$ cat src/rtl/pic16_pkg.sv
// Shared constants for the PIC16 program-counter sequencer: default geometry and the
// instruction-field widths used to build page-relative addresses.
package pic16_pkg;

  localparam int unsigned PcWDefault       = 13;
  localparam int unsigned PclathWDefault   = 5;
  localparam int unsigned StkDepthDefault  = 8;
  localparam int unsigned RstVecDefault    = 0;

  // CALL/GOTO carry an 11-bit target; a PCL write supplies the low 8 bits.
  localparam int unsigned JaddrW = 11;
  localparam int unsigned PclW   = 8;

endpackage

$ cat src/rtl/pic16_ret_stack.sv
// Circular hardware return stack: storage, write pointer, fill level and, with
// PC_STACK_ERR_EN defined, sticky overflow/underflow flags.
module pic16_ret_stack
  import pic16_pkg::*;
#(
  parameter int unsigned PcW   = PcWDefault,
  parameter int unsigned Depth = StkDepthDefault,
  localparam int unsigned SpW  = $clog2(Depth),
  localparam int unsigned LvlW = SpW + 1
) (
  input  logic            clk_i,
  input  logic            rst_i,
  input  logic            push_i,
  input  logic            pop_i,
  input  logic [PcW-1:0]  wdata_i,
  output logic [PcW-1:0]  tos_o,
  output logic [LvlW-1:0] lvl_o
`ifdef PC_STACK_ERR_EN
  ,
  input  logic            err_clr_i,
  output logic            empty_o,
  output logic            ovf_o,
  output logic            unf_o
`endif
);

  logic [PcW-1:0]  mem_q [Depth];
  logic [SpW-1:0]  sp_q, sp_d;
  logic [LvlW-1:0] lvl_q, lvl_d;
  logic            full, empty;

  assign full  = (lvl_q == LvlW'(Depth));
  assign empty = (lvl_q == '0);

  // Entries are not reset; a push always writes the slot at the pointer.
  always_ff @(posedge clk_i) begin
    if (!rst_i && push_i) begin
      mem_q[sp_q] <= wdata_i;
    end
  end

  assign tos_o = mem_q[sp_q - SpW'(1)];
  assign lvl_o = lvl_q;

`ifdef PC_STACK_ERR_EN
  logic ovf_q, ovf_d;
  logic unf_q, unf_d;
  logic ovf_set, unf_set;
`endif

  always_comb begin
    sp_d  = sp_q;
    lvl_d = lvl_q;
`ifdef PC_STACK_ERR_EN
    ovf_set = 1'b0;
    unf_set = 1'b0;
`endif
    if (push_i) begin
      // Push wins over a simultaneous pop; a full stack wraps onto the oldest entry.
      sp_d = sp_q + SpW'(1);
      if (!full) begin
        lvl_d = lvl_q + LvlW'(1);
      end
`ifdef PC_STACK_ERR_EN
      ovf_set = full;
`endif
    end else if (pop_i) begin
`ifdef PC_STACK_ERR_EN
      if (empty) begin
        unf_set = 1'b1;
      end else begin
        sp_d  = sp_q - SpW'(1);
        lvl_d = lvl_q - LvlW'(1);
      end
`else
      sp_d = sp_q - SpW'(1);
      if (!empty) begin
        lvl_d = lvl_q - LvlW'(1);
      end
`endif
    end
  end

`ifdef PC_STACK_ERR_EN
  // A new error in the same cycle as a clear leaves the flag set.
  always_comb begin
    ovf_d = (ovf_q & ~err_clr_i) | ovf_set;
    unf_d = (unf_q & ~err_clr_i) | unf_set;
  end

  always_ff @(posedge clk_i) begin
    if (rst_i) begin
      ovf_q <= 1'b0;
      unf_q <= 1'b0;
    end else begin
      ovf_q <= ovf_d;
      unf_q <= unf_d;
    end
  end

  assign empty_o = empty;
  assign ovf_o   = ovf_q;
  assign unf_o   = unf_q;
`endif

  always_ff @(posedge clk_i) begin
    if (rst_i) begin
      sp_q  <= '0;
      lvl_q <= '0;
    end else begin
      sp_q  <= sp_d;
      lvl_q <= lvl_d;
    end
  end

endmodule

$ cat src/rtl/pic16_pc_seq.sv
// PIC16 program-counter sequencer: PC next-state priority mux and fetch-squash REDIRECT.
// Define PC_STACK_ERR_EN to get sticky stack overflow/underflow flags and ERR_CLR.
module pic16_pc_seq
  import pic16_pkg::*;
#(
  parameter int unsigned PC_W      = PcWDefault,
  parameter int unsigned PCLATH_W  = PclathWDefault,
  parameter int unsigned STK_DEPTH = StkDepthDefault,
  parameter int unsigned RST_VEC   = RstVecDefault,
  localparam int unsigned LvlW     = $clog2(STK_DEPTH) + 1
) (
  input  logic                CLK,
  input  logic                RST,
  input  logic                HOLD,
  input  logic                JMP,
  input  logic [JaddrW-1:0]   JADDR,
  input  logic                PUSH,
  input  logic                POP,
  input  logic                PCL_WE,
  input  logic [PclW-1:0]     PCL_D,
  input  logic [PCLATH_W-1:0] PCLATH,
  output logic [PC_W-1:0]     PC,
  output logic                REDIRECT,
  output logic [LvlW-1:0]     STK_LVL
`ifdef PC_STACK_ERR_EN
  ,
  input  logic                ERR_CLR,
  output logic                STK_OVF,
  output logic                STK_UNF
`endif
);

  logic [PC_W-1:0] pc_q, pc_d;
  logic [PC_W-1:0] tos;
  logic [PC_W-1:0] pop_addr;

`ifdef PC_STACK_ERR_EN
  logic stk_empty;
`endif

  pic16_ret_stack #(
    .PcW   (PC_W),
    .Depth (STK_DEPTH)
  ) u_ret_stack (
    .clk_i     (CLK),
    .rst_i     (RST),
    .push_i    (PUSH),
    .pop_i     (POP),
    .wdata_i   (pc_q),
    .tos_o     (tos),
    .lvl_o     (STK_LVL)
`ifdef PC_STACK_ERR_EN
    ,
    .err_clr_i (ERR_CLR),
    .empty_o   (stk_empty),
    .ovf_o     (STK_OVF),
    .unf_o     (STK_UNF)
`endif
  );

`ifdef PC_STACK_ERR_EN
  // An empty pop restarts at the reset vector rather than returning a stale entry.
  // A simultaneous push makes the pop a non-event for the stack but PC still follows tos.
  assign pop_addr = (stk_empty && !PUSH) ? PC_W'(RST_VEC) : tos;
`else
  assign pop_addr = tos;
`endif

  always_comb begin
    pc_d = pc_q + PC_W'(1);
    if (JMP) begin
      pc_d = {PCLATH[PCLATH_W-1 -: PC_W-JaddrW], JADDR};
    end else if (PCL_WE) begin
      pc_d = {PCLATH[PC_W-PclW-1:0], PCL_D};
    end else if (POP) begin
      pc_d = pop_addr;
    end else if (HOLD) begin
      pc_d = pc_q;
    end
  end

  always_ff @(posedge CLK) begin
    if (RST) begin
      pc_q <= PC_W'(RST_VEC);
    end else begin
      pc_q <= pc_d;
    end
  end

  assign PC       = pc_q;
  assign REDIRECT = JMP | PCL_WE | POP;

endmodule

$ cat config.mk
export PLATFORM = asap7
export DESIGN_NAME = pic16_pc_seq
export DESIGN_NICKNAME = d
export VERILOG_FILES = /design/src/rtl/pic16_pkg.sv /design/src/rtl/pic16_ret_stack.sv /design/src/rtl/pic16_pc_seq.sv
export SDC_FILE = /design/constraint.sdc
export NUM_CORES = 1
export LEC_CHECK = 0
export ABC_CLOCK_PERIOD_IN_PS = 290
export BUFFER_PORTS_ARGS = -buffer_cell BUFx2_ASAP7_75t_R
export CORE_AREA = 1.2 1.2 14.3 14.5
export CORNER = TC
export CTS_BUF_LIST = BUFx4_ASAP7_75t_R
export DETAILED_ROUTE_END_ITERATION = 8
export DIE_AREA = 0 0 15.5 15.7
export PLACE_DENSITY = 0.78
export SYNTH_ARGS = -nofsm -noshare
export SYNTH_HDL_FRONTEND = slang
export SYNTH_SLANG_ARGS = --single-unit
$ cat constraint.sdc
# times in ps, capacitances in fF
create_clock -name CLK -period 290 [get_ports CLK]
set_input_delay 58 -clock CLK [delete_from_list [all_inputs] [get_ports CLK]]
set_output_delay 58 -clock CLK [all_outputs]
set_load 0.5 [all_outputs]
==> reports/metrics.yaml, run 1 <==
nets: 844
yosysWarnings: 1
cts_tree: "built"
die-area_um2: 243
die_x_um: 15.5
syn_inst: 746
antenna_left: 0
cp_cell_sequence: "BUFx10 > NAND2x1 > OA211x2 > AO21x1 > AO22x1 > OA211x2 > OA21x2"
final_util_pct: 61.7
syn-num-nets: 778
clockBufferDepth: 2
min_period_over_period_pct: 99.2
worstPathArrival_ps: 357
cts_buffers: 17
clkLatencyLatePin_ps: 75
worst_path_max_delay_cell: "DFFHQNx2"
synth_ff_type: "DFFHQNx1"
critPathCaptureType: "flip-flop"
fin_crit_ps: 288
cp_common_cell: "OA211x2"
cp_num_buf_inv: 1
synth_comb_area_leader: "compound AO/OA/AOI/OAI gates"
critPathLaunchType: "flip-flop"
crit_path_max_incr_delay_ps: 71
syn_to_final_growth_pct: 11.6
leakage_nw: 90.9
antenna_cells: 0
clock-sinks: 124
worst_slew_pin_slew_ps: 92.5
totalWireLength_um: 2020
finalClockSkew_ps: 5.17
htree_levels: 4
yosysSeqAreaShare_pct: 38.8
grt_pass1_wl_um: 3140
port-buffer-count: 48
avgSynthCellArea_um2: 0.125
synthAdderAreaFrac_pct: 0.219
die_h_um: 15.7
root_buffer: "BUFx4"
peakVddDrop_v: 0.00468
status: "completed"
cts.clk_slew.worst_paths_ps: 22
syn_area_um2: 93.3
power-per-cell-area_nw_per_um2: 19600
relSlewSlack_pct: 71.1
cp_max_fo: 46
grt_max_degree: 47
setup_ws_ps: 2.41
dp.cells: 880
maxCapViolCount: 0
core_area_um2: 169
wl_per_cell_um: 2.20
vias: 6851
path_class: "reg2reg"
place_congestion: 0.604
synth.distinct_cells: 33
wl_m3_um: 938
overflow: 0
dp_hpwl_um: 1440
drt_iter0_markers: 192
first_pass_iters: 4
std_cell_rows: 48
cp.required_ps: 359
avgViaCountPerCell: 7.44
io_pins: 49
hold_violations: 0
start_util_pct: 55.3
dr_wl_m4_um: 248
drc: 0
grt_pass1_vias: 6042
pre_cts_ws_ps: 7.58
setup_viol: 0
wl_m2_um: 805
synth_seq_cells: 124
async_flop_share_pct: 0
grt.total_usage_pct: 10.1
min_path_type: "in2reg"
drive_above_1_share_pct: 44.1
synth_compound_area_share_pct: 28.9
yosys.area_share.simple_pct: 21.8
path_delay_family: "compound AO/OA/AOI/OAI gates"
fmax_ghz: 3.48
finalMaxSlewViolations: 0
synthXorXnorAreaFrac_pct: 2.25
finalNonFillerCells: 921
power breakdown:
group          internal (mW)  switching, mW  leakage, nW
clock                  0.150          0.185         3.33
combinational          0.425          0.296         59.3
sequential             0.854          0.130         28.3
cells in the final DEF (no fill, tap or decap), types with 14 or more instances in the layout:
| cell type | count |
|---|---|
| NAND2x1 | 145 |
| DFFHQNx1 | 122 |
| OA21x2 | 117 |
| INVx1 | 60 |
| BUFx2 | 49 |
| OA211x2 | 47 |
| BUFx3 | 46 |
| AO21x1 | 42 |
| BUFx4 | 23 |
| OR2x2 | 22 |
| OAI21x1 | 21 |
| OR3x1 | 16 |
| AND3x1 | 16 |
| AND2x2 | 14 |
registers in the layout, indices dropped and copies added, names as in the netlist:
name / cells
u_ret_stack.mem_q: 104
u_ret_stack.lvl_o: 4
PC: 13
u_ret_stack.sp_q: 3
per-layer routing:
layer	vias to the layer above	track usage, %	part of all wire, %
M6	0	0	0
M5	0	2.06	1.6
M3	472	19.5	46
M1	2639	-	-
M4	41	3.08	12
M7	-	0	0
M2	3699	24.5	40
worst min-delay path, stage by stage:
cell and delay [ps]:
BUFx2 13, BUFx2 22, AOI211x1 12
cell usage after synthesis, types with 14 or more instances:
| library cell | instances | share of area [%] |
|---|---|---|
| NAND2x1 | 145 | 14 |
| DFFHQNx1 | 124 | 39 |
| OA21x2 | 117 | 13 |
| INVx1 | 65 | 3.0 |
| BUFx2 | 57 | 4.5 |
| OA211x2 | 47 | 5.9 |
| AO21x1 | 42 | 3.9 |
| OR2x2 | 22 | 2.1 |
| OAI21x1 | 21 | 2.6 |
| AND3x1 | 16 | 1.5 |
| OR3x1 | 16 | 1.5 |
| AND2x2 | 14 | 1.3 |
repair_timing:
| action | 4_1_cts | 5_1_grt |
|---|---|---|
| setup buffers | 0 | 8 |
| pin swaps | 0 | 1 |
| gates resized for setup | 3 | 8 |
| setup endpoints to repair | 3 | 11 |
| hold buffers | 1 | 0 |
| cloned | 0 | 0 |
| endpoints found under the hold margin | 1 | 0 |
path summary, 6_finish.rpt:
path | cells past startpoint | startpoint | slack [ps] | end
worst max register to register | 7 | u_ret_stack.sp_q[1] | 2 | PC[3]
worst max-delay path | 7 | u_ret_stack.sp_q[1] | 2 | PC[3]
worst min register to register | 2 | u_ret_stack.mem_q[5][10] | 64 | u_ret_stack.mem_q[5][10]
worst min-delay path | 3 | RST | 18 | PC[11]
kinds of logic after synthesis:
family                     count (synthesis)
DFF                                      124
xor gates and xnor gates                  13
AOI/OAI and AO/OA                        251
and+or+nand+nor                          230
buffers and inverters                    127
adders and majority gates                  1
final cells by class:
class | instances | area, µm²
Fill cell | 871 | 64.6
Multi-Input combinational cell | 495 | 49.6
Sequential cell | 124 | 36.2
Timing Repair Buffer | 108 | 9.52
Inverter | 66 | 2.97
Tap cell | 96 | 2.80
Clock buffer | 23 | 2.35
Clock inverter | 9 | 0.598
stage by stage:
| step | total power, mW | area (µm²) | hold WS (ps) | TNS, ps |
|---|---|---|---|---|
| after floorplan | 1.61 | 93.3 | 53.7 | -0.255 |
| after global placement | 1.70 | 100 | 64.3 | 0 |
| after detailed placement | 1.71 | 100 | 64.0 | 0 |
| after CTS | 2.03 | 103 | 14.1 | 0 |
| after global routing | 2.10 | 104 | 13.8 | -1.83 |
| final | 2.04 | 104 | 17.6 | 0 |
(Power assumes the default switching activity.)
==> inputs of run 2 (changes only) <==
--- a/config.mk
+++ b/config.mk
@@ -5,14 +5,15 @@
 export SDC_FILE = /design/constraint.sdc
 export NUM_CORES = 1
 export LEC_CHECK = 0
-export ABC_CLOCK_PERIOD_IN_PS = 290
+export ABC_AREA = 1
+export ABC_CLOCK_PERIOD_IN_PS = 280
 export BUFFER_PORTS_ARGS = -buffer_cell BUFx2_ASAP7_75t_R
-export CORE_AREA = 1.2 1.2 14.3 14.5
+export CORE_AREA = 1.2 1.2 13.5 13.7
 export CORNER = TC
 export CTS_BUF_LIST = BUFx4_ASAP7_75t_R
 export DETAILED_ROUTE_END_ITERATION = 8
-export DIE_AREA = 0 0 15.5 15.7
-export PLACE_DENSITY = 0.78
+export DIE_AREA = 0 0 14.7 14.9
+export PLACE_DENSITY = 0.83
 export SYNTH_ARGS = -nofsm -noshare
 export SYNTH_HDL_FRONTEND = slang
 export SYNTH_SLANG_ARGS = --single-unit
==> constraint.sdc (replaced) <==
# times in ps, capacitances in fF
create_clock -name CLK -period 280 [get_ports CLK]
set_input_delay 56 -clock CLK [delete_from_list [all_inputs] [get_ports CLK]]
set_output_delay 56 -clock CLK [all_outputs]
set_load 0.5 [all_outputs]
==> reports/metrics.yaml, run 2 <==
status: "completed"
synth_top_area_share_pct: 39.3  # +0.52 points
drc: 0  # unchanged
setup_viol: 0  # unchanged
synth_top_area_cell: "DFFHQNx1"
syn-num-nets: 727  # -6.6%
grt_pass1_vias: 5967  # -1.2%
fin_crit_ps: 273  # -14.8 ps
leakage_nw: 84.5  # -7.1%
wl_per_cell_um: 2.18  # -0.59%
relSlewSlack_pct: 77.7  # +6.7 points
min_period_over_period_pct: 97.4  # -1.8 points
die_x_um: 14.7  # -5.2%
syn_inst: 695  # -6.8%
synthTopCellsByArea: "DFFHQNx1 39%, AO21x1 8.8%, NOR2x1 8.5%"
hold_path_depth: 3  # unchanged
die_h_um: 14.9  # -5.1%
synth_most_common_cell: "DFFHQNx1"
finalClockSkew_ps: 4.64  # -0.528 ps
place_congestion: 0.571  # -5.4%
clockBufferDepth: 2  # unchanged
cts_tree: "built"
maxCapViolCount: 0  # unchanged
grt.total_usage_pct: 10.8  # +0.68 points
yosysWarnings: 1  # unchanged
setup_tns_ps: 0  # unchanged
core_area_um2: 149  # -12%
cp.required_ps: 340  # -19 ps
synth.distinct_cells: 29  # -12%
top_register: "u_ret_stack.mem_q"
root_buffer: "BUFx4"
die-area_um2: 219  # -10%
rrSetupSlack_ps: 7  # +5 ps
fmax_ghz: 3.67  # +5.4%
clock-sinks: 124  # unchanged
start_util_pct: 61.8  # +6.5 points
final_common_cell: "DFFHQNx1"
cp_max_fo: 7  # -85%
avgViaCountPerCell: 7.49  # +0.69%
cts.clk_slew.worst_paths_ps: 23  # about the same
antenna_left: 0  # unchanged
avgSynthCellArea_um2: 0.132  # +5.9%
async_flop_share_pct: 0  # unchanged
critPathCaptureType: "flip-flop"
grt_max_degree: 27  # -43%
ff2ff_path_depth: 9  # +2
setup_ws_ps: 7.24  # +4.82 ps
synth_common_cells: "124 x DFFHQNx1, 93 x AO21x1, 89 x NOR2x1"
largest_register_ffs: 104  # unchanged
drt_iter0_markers: 156  # -19%
antenna_cells: 0  # unchanged
io_pins: 49  # unchanged
reg2reg_from: "u_ret_stack.sp_q[0]"
worstPathArrival_ps: 333  # -24 ps
path_class: "reg2reg"
reg2reg_to: "PC[6]"
yosysSeqAreaShare_pct: 39.3  # +0.52 points
pre_cts_ws_ps: 9.55  # +1.97 ps
hold_violations: 0  # unchanged
mostFrequentLayoutCells: "124 x DFFHQNx1, 93 x AO21x1, 89 x NOR2x1"
syn_to_final_growth_pct: 10.9
grt_pass1_wl_um: 3030  # -3.6%
num-fill-cells: 755  # -13%
port-buffer-count: 48  # unchanged
htree_levels: 4  # unchanged
drive_above_1_share_pct: 28.3  # -16 points
syn_area_um2: 92.0  # -1.3%
totalWireLength_um: 1890  # -6.4%
clkLatencyLatePin_ps: 74  # about the same
critPathLaunchType: "flip-flop"
overflow: 0  # unchanged
peakVddDrop_v: 0.00428  # -8.5%
min_path_type: "in2reg"
synth_seq_cells: 124  # unchanged
nets: 796  # -5.7%
min-delay-start: "JADDR[3]"
synth_ff_type: "DFFHQNx1"
worstHoldEndpoint: "PC[3]"
std_cell_rows: 45  # -6.3%
first_pass_iters: 4  # unchanged
cts_buffers: 17  # unchanged
dp_hpwl_um: 1370  # -4.9%
vias: 6494  # -5.2%
power-per-cell-area_nw_per_um2: 17600  # -10%
finalMaxSlewViolations: 0  # unchanged
worst_slew_pin_slew_ps: 71.2  # -21.3 ps
==> run 2: what timing repair did <==
| action | CTS | global route |
|---|---|---|
| gates resized for setup | 3 | 5 |
| endpoints found under the hold margin | 0 | 3 |
| pin swaps | 0 | 0 |
| setup endpoints to repair | 3 | 7 |
| hold buffers | 0 | 3 |
| setup buffers | 0 | 4 |
==> run 2: cell families (layout without fill, tap and decap cells) <==
kind of cell | after synthesis | after routing | share of synthesized area [%]
simple gates | 191 | 191 | 19.8
flops | 124 | 124 | 39.3
xor+xnor | 8 | 8 | 1.39
buf+inv | 96 | 178 | 6.86
compound gates | 275 | 275 | 32.5
fa+ha+maj | 1 | 1 | 0.222
==> run 2: metrics by stage <==
| stage | power, mW | instance area [µm²] | utilization (%) | hold WS [ps] | std cells |
|---|---|---|---|---|---|
| after global routing | 1.85 | 102 | 68.5 | 0.538 | 867 |
| after detailed placement | 1.48 | 98.5 | 66.2 | 65.7 | 828 |
| after floorplan | 1.39 | 92.0 | - | 63.0 | 695 |
| after global placement | 1.47 | 98.5 | 66.2 | 64.9 | 828 |
| after CTS | 1.79 | 101 | 68.1 | 2.14 | 860 |
| final | 1.80 | 102 | 68.5 | 5.08 | 867 |
==> run 2: per-layer routing <==
layer  vias to the layer above  GRT usage (%)  routed length (µm)
M1                        2495              -                   -
M2                        3519           25.7                 705
M3                         448           20.9                 904
M4                          32           3.75                 256
M5                           0           2.24                  28
M6                           0              0                   0
M7                           -              0                   0
==> run 2: how the worst max path moves through the flow <==
stage,slack [ps],cells after the start,end,start
2_1_floorplan,16,6,u_ret_stack.mem_q[4][4],u_ret_stack.sp_q[2]
3_3_place_gp,13,9,PC[6],u_ret_stack.sp_q[1]
3_5_place_dp,10,9,PC[6],u_ret_stack.sp_q[1]
4_1_cts,0.5,2,PC[2],PC[2]
5_1_grt,-0.2,9,PC[9],u_ret_stack.sp_q[0]
6_report,7,9,PC[6],u_ret_stack.sp_q[0]
==> run 2: area by class of cell <==
class / instances / area [µm²] / share of cell area [%]
Multi-Input combinational cell: 475 / 49.5 / 48.5
Sequential cell: 124 / 36.2 / 35.4
Timing Repair Buffer: 96 / 8.47 / 8.30
Tap cell: 90 / 2.62 / 2.57
Inverter: 50 / 2.42 / 2.37
Clock buffer: 18 / 1.84 / 1.80
Clock inverter: 14 / 0.991 / 0.972
==> run 2: power by group <==
group | leakage (nW) | switching (mW) | total, mW | internal (mW)
logic | 53.3 | 0.251 | 0.544 | 0.292
clock network | 3.17 | 0.202 | 0.333 | 0.131
registers | 28.0 | 0.140 | 0.922 | 0.782
==> run 2: worst max-delay path: stages, from the launching register on <==
cell      delay [ps]
DFFHQNx1          73
BUFx3             40
NOR2x2            22
INVx2             13
BUFx3             29
OAI22x1           19
NOR3x1            18
OAI21x1           18
OAI21x1           12
AOI21x1           13
